## src/rtl/ctrl_pkg.sv

```systemverilog
// Shared encodings for the instruction-sequencing controller: FSM states,
// opcode/funct fields, ALU operation codes and the reset IR value.
package ctrl_pkg;

   typedef enum logic [2:0] {
      ST_FETCH  = 3'd0,
      ST_DECODE = 3'd1,
      ST_EXEC   = 3'd2,
      ST_MEM    = 3'd3,
      ST_WB     = 3'd4,
      ST_TRAP   = 3'd5
   } state_t;

   localparam logic [6:0] OPC_OP_IMM = 7'b0010011;
   localparam logic [6:0] OPC_LOAD   = 7'b0000011;

   localparam logic [2:0] F3_LW      = 3'b010;
   localparam logic [2:0] F3_SLL     = 3'b001;
   localparam logic [2:0] F3_SRX     = 3'b101;

   localparam logic [6:0] F7_ZERO    = 7'b0000000;
   localparam logic [6:0] F7_ALT     = 7'b0100000;

   localparam logic [3:0] ALU_ADD    = 4'd0;
   localparam logic [3:0] ALU_SLL    = 4'd1;
   localparam logic [3:0] ALU_SLT    = 4'd2;
   localparam logic [3:0] ALU_SLTU   = 4'd3;
   localparam logic [3:0] ALU_XOR    = 4'd4;
   localparam logic [3:0] ALU_SRL    = 4'd5;
   localparam logic [3:0] ALU_OR     = 4'd6;
   localparam logic [3:0] ALU_AND    = 4'd7;
   localparam logic [3:0] ALU_SRA    = 4'd13;

   localparam logic [31:0] INSTR_NOP = 32'h0000_0013;

   // Writes to x0 are discarded, so the write enable depends on rd.
   function automatic logic rd_nonzero(input logic [31:0] ir);
      return |ir[11:7];
   endfunction

endpackage

```

## src/rtl/ctrl_decode.sv

```systemverilog
// Instruction decode: maps the latched IR fields to an ALU operation,
// flags loads and reports whether the encoding is one we execute.
module ctrl_decode
   import ctrl_pkg::*;
(
   input  logic [6:0] opcode,
   input  logic [2:0] funct3,
   input  logic [6:0] funct7,
   output logic [3:0] alu_ctrl,
   output logic       is_load,
   output logic       legal
);

   // OP-IMM codes follow funct3 directly; only the right shift needs funct7
   // to pick between logical and arithmetic.
   always_comb begin
      alu_ctrl = ALU_ADD;
      is_load  = 1'b0;
      legal    = 1'b0;
      case (opcode)
         OPC_LOAD: begin
            if (funct3 == F3_LW) begin
               is_load = 1'b1;
               legal   = 1'b1;
            end
         end
         OPC_OP_IMM: begin
            case (funct3)
               F3_SLL: begin
                  alu_ctrl = ALU_SLL;
                  legal    = (funct7 == F7_ZERO);
               end
               F3_SRX: begin
                  if (funct7 == F7_ZERO) begin
                     alu_ctrl = ALU_SRL;
                     legal    = 1'b1;
                  end else if (funct7 == F7_ALT) begin
                     alu_ctrl = ALU_SRA;
                     legal    = 1'b1;
                  end
               end
               default: begin
                  alu_ctrl = {1'b0, funct3};
                  legal    = 1'b1;
               end
            endcase
         end
         default: ;
      endcase
   end

endmodule

```

## src/rtl/ctrl_fsm.sv

```systemverilog
// Multi-cycle instruction sequencer: fetches, decodes and steps OP-IMM and
// LW instructions through EXEC/MEM/WB, keeps the PC, IR and retired count,
// and parks in TRAP on any unsupported encoding until reset.
//
//   state  | meaning
//   FETCH  | imem request outstanding, IR loads on imem_ready
//   DECODE | IR legality check, picks EXEC or TRAP
//   EXEC   | one cycle, alu_ctrl driven from IR
//   MEM    | LW data read outstanding, waits for dmem_ready
//   WB     | one cycle, register write, pc += 4, instret += 1
//   TRAP   | absorbing until reset, illegal asserted
module ctrl_fsm
   import ctrl_pkg::*;
#(
   parameter logic [31:0] RESET_PC = 32'h0000_0000
) (
   input  logic        clk,
   input  logic        rst,
   output logic        imem_req,
   input  logic        imem_ready,
   input  logic [31:0] instr,
   output logic        dmem_req,
   input  logic        dmem_ready,
   output logic [31:0] pc_out,
   output logic [31:0] ir_out,
   output logic [3:0]  alu_ctrl,
   output logic        wb_sel,
   output logic        rf_we,
   output logic        illegal,
   output logic [31:0] instret
);

   state_t      state;
   state_t      state_nxt;
   logic [31:0] pc_q;
   logic [31:0] ir_q;
   logic [31:0] instret_q;

   logic [3:0]  dec_alu;
   logic        dec_is_load;
   logic        dec_legal;

   ctrl_decode u_decode (
      .opcode   (ir_q[6:0]),
      .funct3   (ir_q[14:12]),
      .funct7   (ir_q[31:25]),
      .alu_ctrl (dec_alu),
      .is_load  (dec_is_load),
      .legal    (dec_legal)
   );

   // State register; reset overrides any pending transition.
   always_ff @(posedge clk) begin
      if (rst) state <= ST_FETCH;
      else     state <= state_nxt;
   end

   // Next-state selection; ready inputs only matter in their own states.
   always_comb begin
      state_nxt = state;
      case (state)
         ST_FETCH:  if (imem_ready) state_nxt = ST_DECODE;
         ST_DECODE: state_nxt = dec_legal ? ST_EXEC : ST_TRAP;
         ST_EXEC:   state_nxt = dec_is_load ? ST_MEM : ST_WB;
         ST_MEM:    if (dmem_ready) state_nxt = ST_WB;
         ST_WB:     state_nxt = ST_FETCH;
         ST_TRAP:   state_nxt = ST_TRAP;
         default:   state_nxt = ST_FETCH;
      endcase
   end

   // Datapath registers: IR capture on fetch, PC and retire count on WB.
   always_ff @(posedge clk) begin
      if (rst) begin
         pc_q      <= RESET_PC;
         ir_q      <= INSTR_NOP;
         instret_q <= 32'd0;
      end else begin
         if (state == ST_FETCH && imem_ready) ir_q <= instr;
         if (state == ST_WB) begin
            pc_q      <= pc_q + 32'd4;
            instret_q <= instret_q + 32'd1;
         end
      end
   end

   // Outputs decoded from state and IR; imem_req is also held off while
   // rst is asserted so no fetch is issued during the reset cycle.
   always_comb begin
      imem_req = (state == ST_FETCH) && !rst;
      dmem_req = (state == ST_MEM);
      wb_sel   = dec_is_load && (state == ST_MEM || state == ST_WB);
      rf_we    = (state == ST_WB) && rd_nonzero(ir_q);
      alu_ctrl = (state == ST_EXEC) ? dec_alu : ALU_ADD;
      illegal  = (state == ST_TRAP);
   end

   assign pc_out  = pc_q;
   assign ir_out  = ir_q;
   assign instret = instret_q;

endmodule
```

## config.mk

```make
export PLATFORM = asap7
export DESIGN_NAME = ctrl_fsm
export DESIGN_NICKNAME = d
export VERILOG_FILES = /design/src/rtl/ctrl_pkg.sv /design/src/rtl/ctrl_decode.sv /design/src/rtl/ctrl_fsm.sv
export SDC_FILE = /design/constraint.sdc
export NUM_CORES = 1
export LEC_CHECK = 0
export ABC_CLOCK_PERIOD_IN_PS = 670
export BUFFER_PORTS_ARGS = -buffer_cell BUFx2_ASAP7_75t_R
export CAP_MARGIN = 20
export CORE_MARGIN = 3
export CORE_UTILIZATION = 50
export CORNER = TC
export DETAILED_ROUTE_END_ITERATION = 16
export GPL_ROUTABILITY_DRIVEN = 0
export HOLD_SLACK_MARGIN = 10.0
export PLACE_DENSITY = 0.8
export RECOVER_POWER = 50
export SYNTH_ARGS = -nofsm -noshare
export SYNTH_HDL_FRONTEND = slang
export SYNTH_SLANG_ARGS = --single-unit
```

## constraint.sdc

```tcl
# times in ps, capacitances in fF
create_clock -name clk -period 670 [get_ports clk]
set_clock_uncertainty 15 [all_clocks]
set_input_delay 167.5 -clock clk [delete_from_list [all_inputs] [get_ports clk]]
set_output_delay 167.5 -clock clk [all_outputs]
set_load 5 [all_outputs]
```

# After elaboration in Yosys (flattened, before gate mapping)
# Cells that the tools add are included.
# word_totals
register_bits	99
input_bits	36
output_inout_bits	105
wordCells	45
# classes
n_addsub	2
n_eq_ne	13
mux	16
n_reduce_logical	10
# op_table
op	n
32-bit by 1-bit adder with 32-bit output, second input constant	1
32-bit by 3-bit adder with 32-bit output, second input constant	1
4-bit two-way mux	4
3-bit case mux with 5 select lines	1
3-bit two-way mux	4
3-bit by 2-bit == test with 1-bit output, second input constant	3
3-bit == test, second input constant	3
4-bit case mux with 2 select lines	1
7-bit by 2-bit == test with 1-bit output, second input constant	1
7-bit by 5-bit == test with 1-bit output, second input constant	1
7-bit by 6-bit == test with 1-bit output, second input constant	1
7-bit zero test	1
3-bit by 1-bit == test with 1-bit output, second input constant	2
5-bit OR reduction	1
1-bit logical AND	4
1-bit two-way mux	4
1-bit case mux with 2 select lines	2
3-bit zero test	1
2-bit by 1-bit != test with 1-bit output, second input constant	1
2-bit != test, second input constant	1
2-bit AND reduction	1
1-bit zero test	1
1-bit logical OR	1

# Longest topological paths before layout
# depth
depth_word	7
depth_mapped	8
depth_no_buf	5

# By module
# From an unflattened synthesis, not the netlist that was laid out.
# hier_totals
hier_cells	598
area_unflattened_um2	73.367
# by_module_without_submodules
module	n_inst	cells_each	area_each_um2	seq_area_each_um2
ctrl_fsm	1	578	71.427	28.285
ctrl_decode	1	20	1.939	0.000

# Worst setup path before layout
# No wires, ideal clock.
# synth_path
kind	input to output
start	input port rst
end	output port imem_req
arrival_ps	259.7
t_required_ps	487.5
path_slack_ps	227.8
cell_stages	3
n_path_buf	1
cell_sequence	INVx1 -> BUFx2 -> AND2x2
# synth_via
elab_chain_len	2
# synth_lines
element	line	rtl
start, declared	ctrl_fsm.sv:18	input logic rst,
1-bit zero test	ctrl_fsm.sv:90	imem_req = (state == ST_FETCH) && !rst;
1-bit logical AND	ctrl_fsm.sv:90	
end, declared	ctrl_fsm.sv:19	output logic imem_req,
# Every way passes these cells.

# Final worst setup path
# layout_path
start	register state[2]
end	output port imem_req
# layout_via
elab_chain_len	2
# layout_lines
element	line	rtl
start, declared	ctrl_fsm.sv:33	state_t state;
start signal, assigned	ctrl_fsm.sv:55	else state <= state_nxt;
3-bit zero test	ctrl_fsm.sv:90	
1-bit logical AND	ctrl_fsm.sv:90	
# Every way passes these cells.

==> results.md <==
- DRC viols: 0
- Postcts setup bufs: 0
- DRT iter0 DRCs: 253
- Internal: 0.3034 mW
- Gr ovfl total: 0
- Initial core utilization: 0.5152
- # diodes: 0
- Final worst-path cycle share: 0.8040
- Reg2Reg Setup Slack: 256 ps
- Post-route ant nets: 0
- CP dominant cell by count: BUFx2
- Fin. Hold Viols: 0
- Vias per cell: 6.714
- Wire length on M2: 538 µm
- CP endpoint kind: primary output
- Share of cells above drive strength 1: 0.3899
- Count leader, synth: INVx1
- Worst-path maximum fanout: 36
- DRT Pass-1 Iters: 4
- Mapped Area: 67.83 µm²
- Total core area: 131.7 µm²
- Synth warn: 1
- CTS root buf: BUFx4
- Clock sinks: 97
- Post-layout min period: 538.7 ps
- WS Path Type: flip-flop to primary output
- Clock Power Share: 0.231
- Flop pwr share: 0.460
- Rows: 42
- WL M4: 339 µm
- Setup Viol. Count Final: 0
- Commonest cells post-synth: 101 x INVx1, 97 x DFFHQNx1, 37 x AO21x1
- Ports: 141
- First-pass GRT wire length: 2489 µm
- Combinational group share of total power: 0.309
- MaxCap Viol Count: 0
- WHS Endpoint: pc_out[29]
- Share of the synthesized area in the top cell type: 0.4170
- IR drop worst, VDD: 2.128 mV
- Switch Pwr: 0.1471 mW
- Worst R2R Start: state[2]
- CTS tree: done
- WP data arrival: 356 ps
- Worst stage delay on the critical path: 102 ps
- Sequential area share after synthesis: 0.4170
- Total GRT Usage: 0.06352
- Setup TNS: 0 ps
- Syn_area_per_cell: 0.1240 µm²
- CTS Buf Count: 9
- Die Y: 17.65 µm
- Final count of pins violating max slew: 0
- Cell Area, Placed: 78.12 µm²
- Slowest cell on crit path: DFFHQNx1
- Clk pin slew, worst setup/hold paths: 27 ps
- Routed WL: 1645 µm
- Ys async rst share: 0
- Hold Path Class: flip-flop to flip-flop
- Area contributors post-synth: DFFHQNx1 42%, INVx1 6.5%, OA211x2 6.0%
- Hold buffers post-CTS: 0
- Post-synth top area cell: DFFHQNx1
- Die area: 311.4 µm²
- Vias in the first global route: 4776
- Area Overhead vs Synth: 17.86%
- Worst-Skew Late Latency: 66 ps
- Top_reg_cell synth: DFFHQNx1
- Rel. slew slack: 0.06922
- Post-synth cell types: 26
- Worst EP required: 488 ps
- HP Start: pc_out[29]
- Slew @ Worst Pin: 297.9 ps
- Worst r2r dst: ir_out[1]
- Max Freq: 1856 MHz
- Cell count after synthesis: 547
- PortBufs: 138
- Seq cells post-synth: 97
- Longest Clk Path Bufs: 2
- Worst setup SP type: flip-flop
- # nets final: 703
- P_leak: 76.27 nW
- RSZ-0062 raised after global routing: false
- M3 WL: 683 µm
- # fillers: 704
- Power Total: 0.4506 mW
- Reg2Reg Depth: 5
- Design Area, Final: 79.94 µm²
- Critical-path cell list: AND3x1 -> BUFx2 -> AND2x2 -> BUFx2
- Outcome: complete, no violations
- WL/cell: 2.176 µm
- Dpl hpwl: 1313 µm
- Pin count of the biggest net entering global routing: 91
- Power density over the cells: 5636 nW/µm²
- # resized after CTS: 0
- Die W: 17.65 µm
- Net Sw Frac: 0.3265
- Worst Hold Path Cells: 1
- H-Tree Depth: 3
- Vias after detailed routing: 5076
==> final cells by class <==
cell class / count / area (µm²) / area share
well taps: 84 / 2.449 / 0.03064
repair buffers: 140 / 10.21 / 0.1277
clock buffers: 16 / 1.866 / 0.02334
tie cells: 2 / 0.08748 / 0.001094
multi-input cells: 316 / 32.63 / 0.4082
flip-flops and latches: 97 / 28.29 / 0.3538
inverters: 101 / 4.418 / 0.05526
==> cells by family (layout without fill, tap and decap cells) <==
group | after synthesis | after routing | share of synthesized area
other | 1 | 2 | 0.0006449
DFF | 97 | 97 | 0.4170
buffers and inverters | 133 | 257 | 0.1012
and+or+nand+nor | 189 | 189 | 0.2595
xor gates and xnor gates | 27 | 27 | 0.06449
AOI/OAI and AO/OA | 100 | 100 | 0.1571
==> placed cells by master (no fill, tap or decap) <==
cell type  count
AO21x1        37
AND4x1         3
OR4x1         32
BUFx4f         4
BUFx2        141
DFFHQNx1      97
AND5x1         2
BUFx4          9
TIELOx1        2
BUFx10         2
OA211x2       35
AND3x1        32
NAND2x1       22
OR2x2         14
NAND3x1        1
OAI21x1       21
AND2x2        30
NOR2x1         8
XNOR2x1        3
OA31x2         1
OA21x2         2
NOR3x1         1
AOI21x1        4
XNOR2x2       24
OR3x1         32
INVx1        101
OR5x1         12
==> metrics by stage <==
| stage | cells | hold slack, ps | setup WS (ps) | util |
|---|---|---|---|---|
| finish | 756 | 45.99 | 131.3 | 0.6072 |
| global route | 756 | 49.29 | 119.8 | 0.6072 |
| CTS | 756 | 46.03 | 148.5 | 0.6075 |
| detailed placement | 740 | 46.59 | 218.5 | 0.5934 |
| global placement | 740 | 44.43 | 219.6 | 0.5934 |
| floorplan | 548 | 42.43 | 227.8 | - |
==> critical path: cells and delay by family, from the launching register on <==
kind | cells | cell delay, ps
flip-flops | 1 | 102
buffers and inverters | 2 | 94
AND/OR/NAND/NOR | 2 | 81
==> state kept, by name, summed over array words and instances, names as in the netlist <==
name and count:
instret 32, state 3, pc_out 30, ir_out 32
==> per-layer routing <==
| layer | vias up | part of all wire | global-route usage |
|---|---|---|---|
| M7 | - | 0 | 0 |
| M6 | 0 | 0 | 0 |
| M5 | 0 | 0.050 | 0.02309 |
| M4 | 66 | 0.21 | 0.06368 |
| M3 | 341 | 0.42 | 0.1109 |
| M2 | 2612 | 0.33 | 0.1179 |
| M1 | 2057 | - | - |
==> power groups by stage <==
stage                     Combinational, mW  Clock, mW  Sequential (mW)
after global placement                0.138          0            0.215
after CTS                             0.140      0.105            0.207
final                                 0.139      0.104            0.207
after detailed placement              0.139          0            0.215
after floorplan                       0.118          0            0.211
after global routing                  0.146      0.110            0.208
==> how the worst max path moves through the flow <==
stage | start | to | depth (start not counted)
detailed placement | rst | imem_req | 4
floorplan | rst | imem_req | 3
CTS | state[2] | alu_ctrl[3] | 5
global route | state[2] | imem_req | 4
global placement | rst | imem_req | 4
finish | state[2] | imem_req | 4
Note: power is estimated with default switching activity, not from simulation.
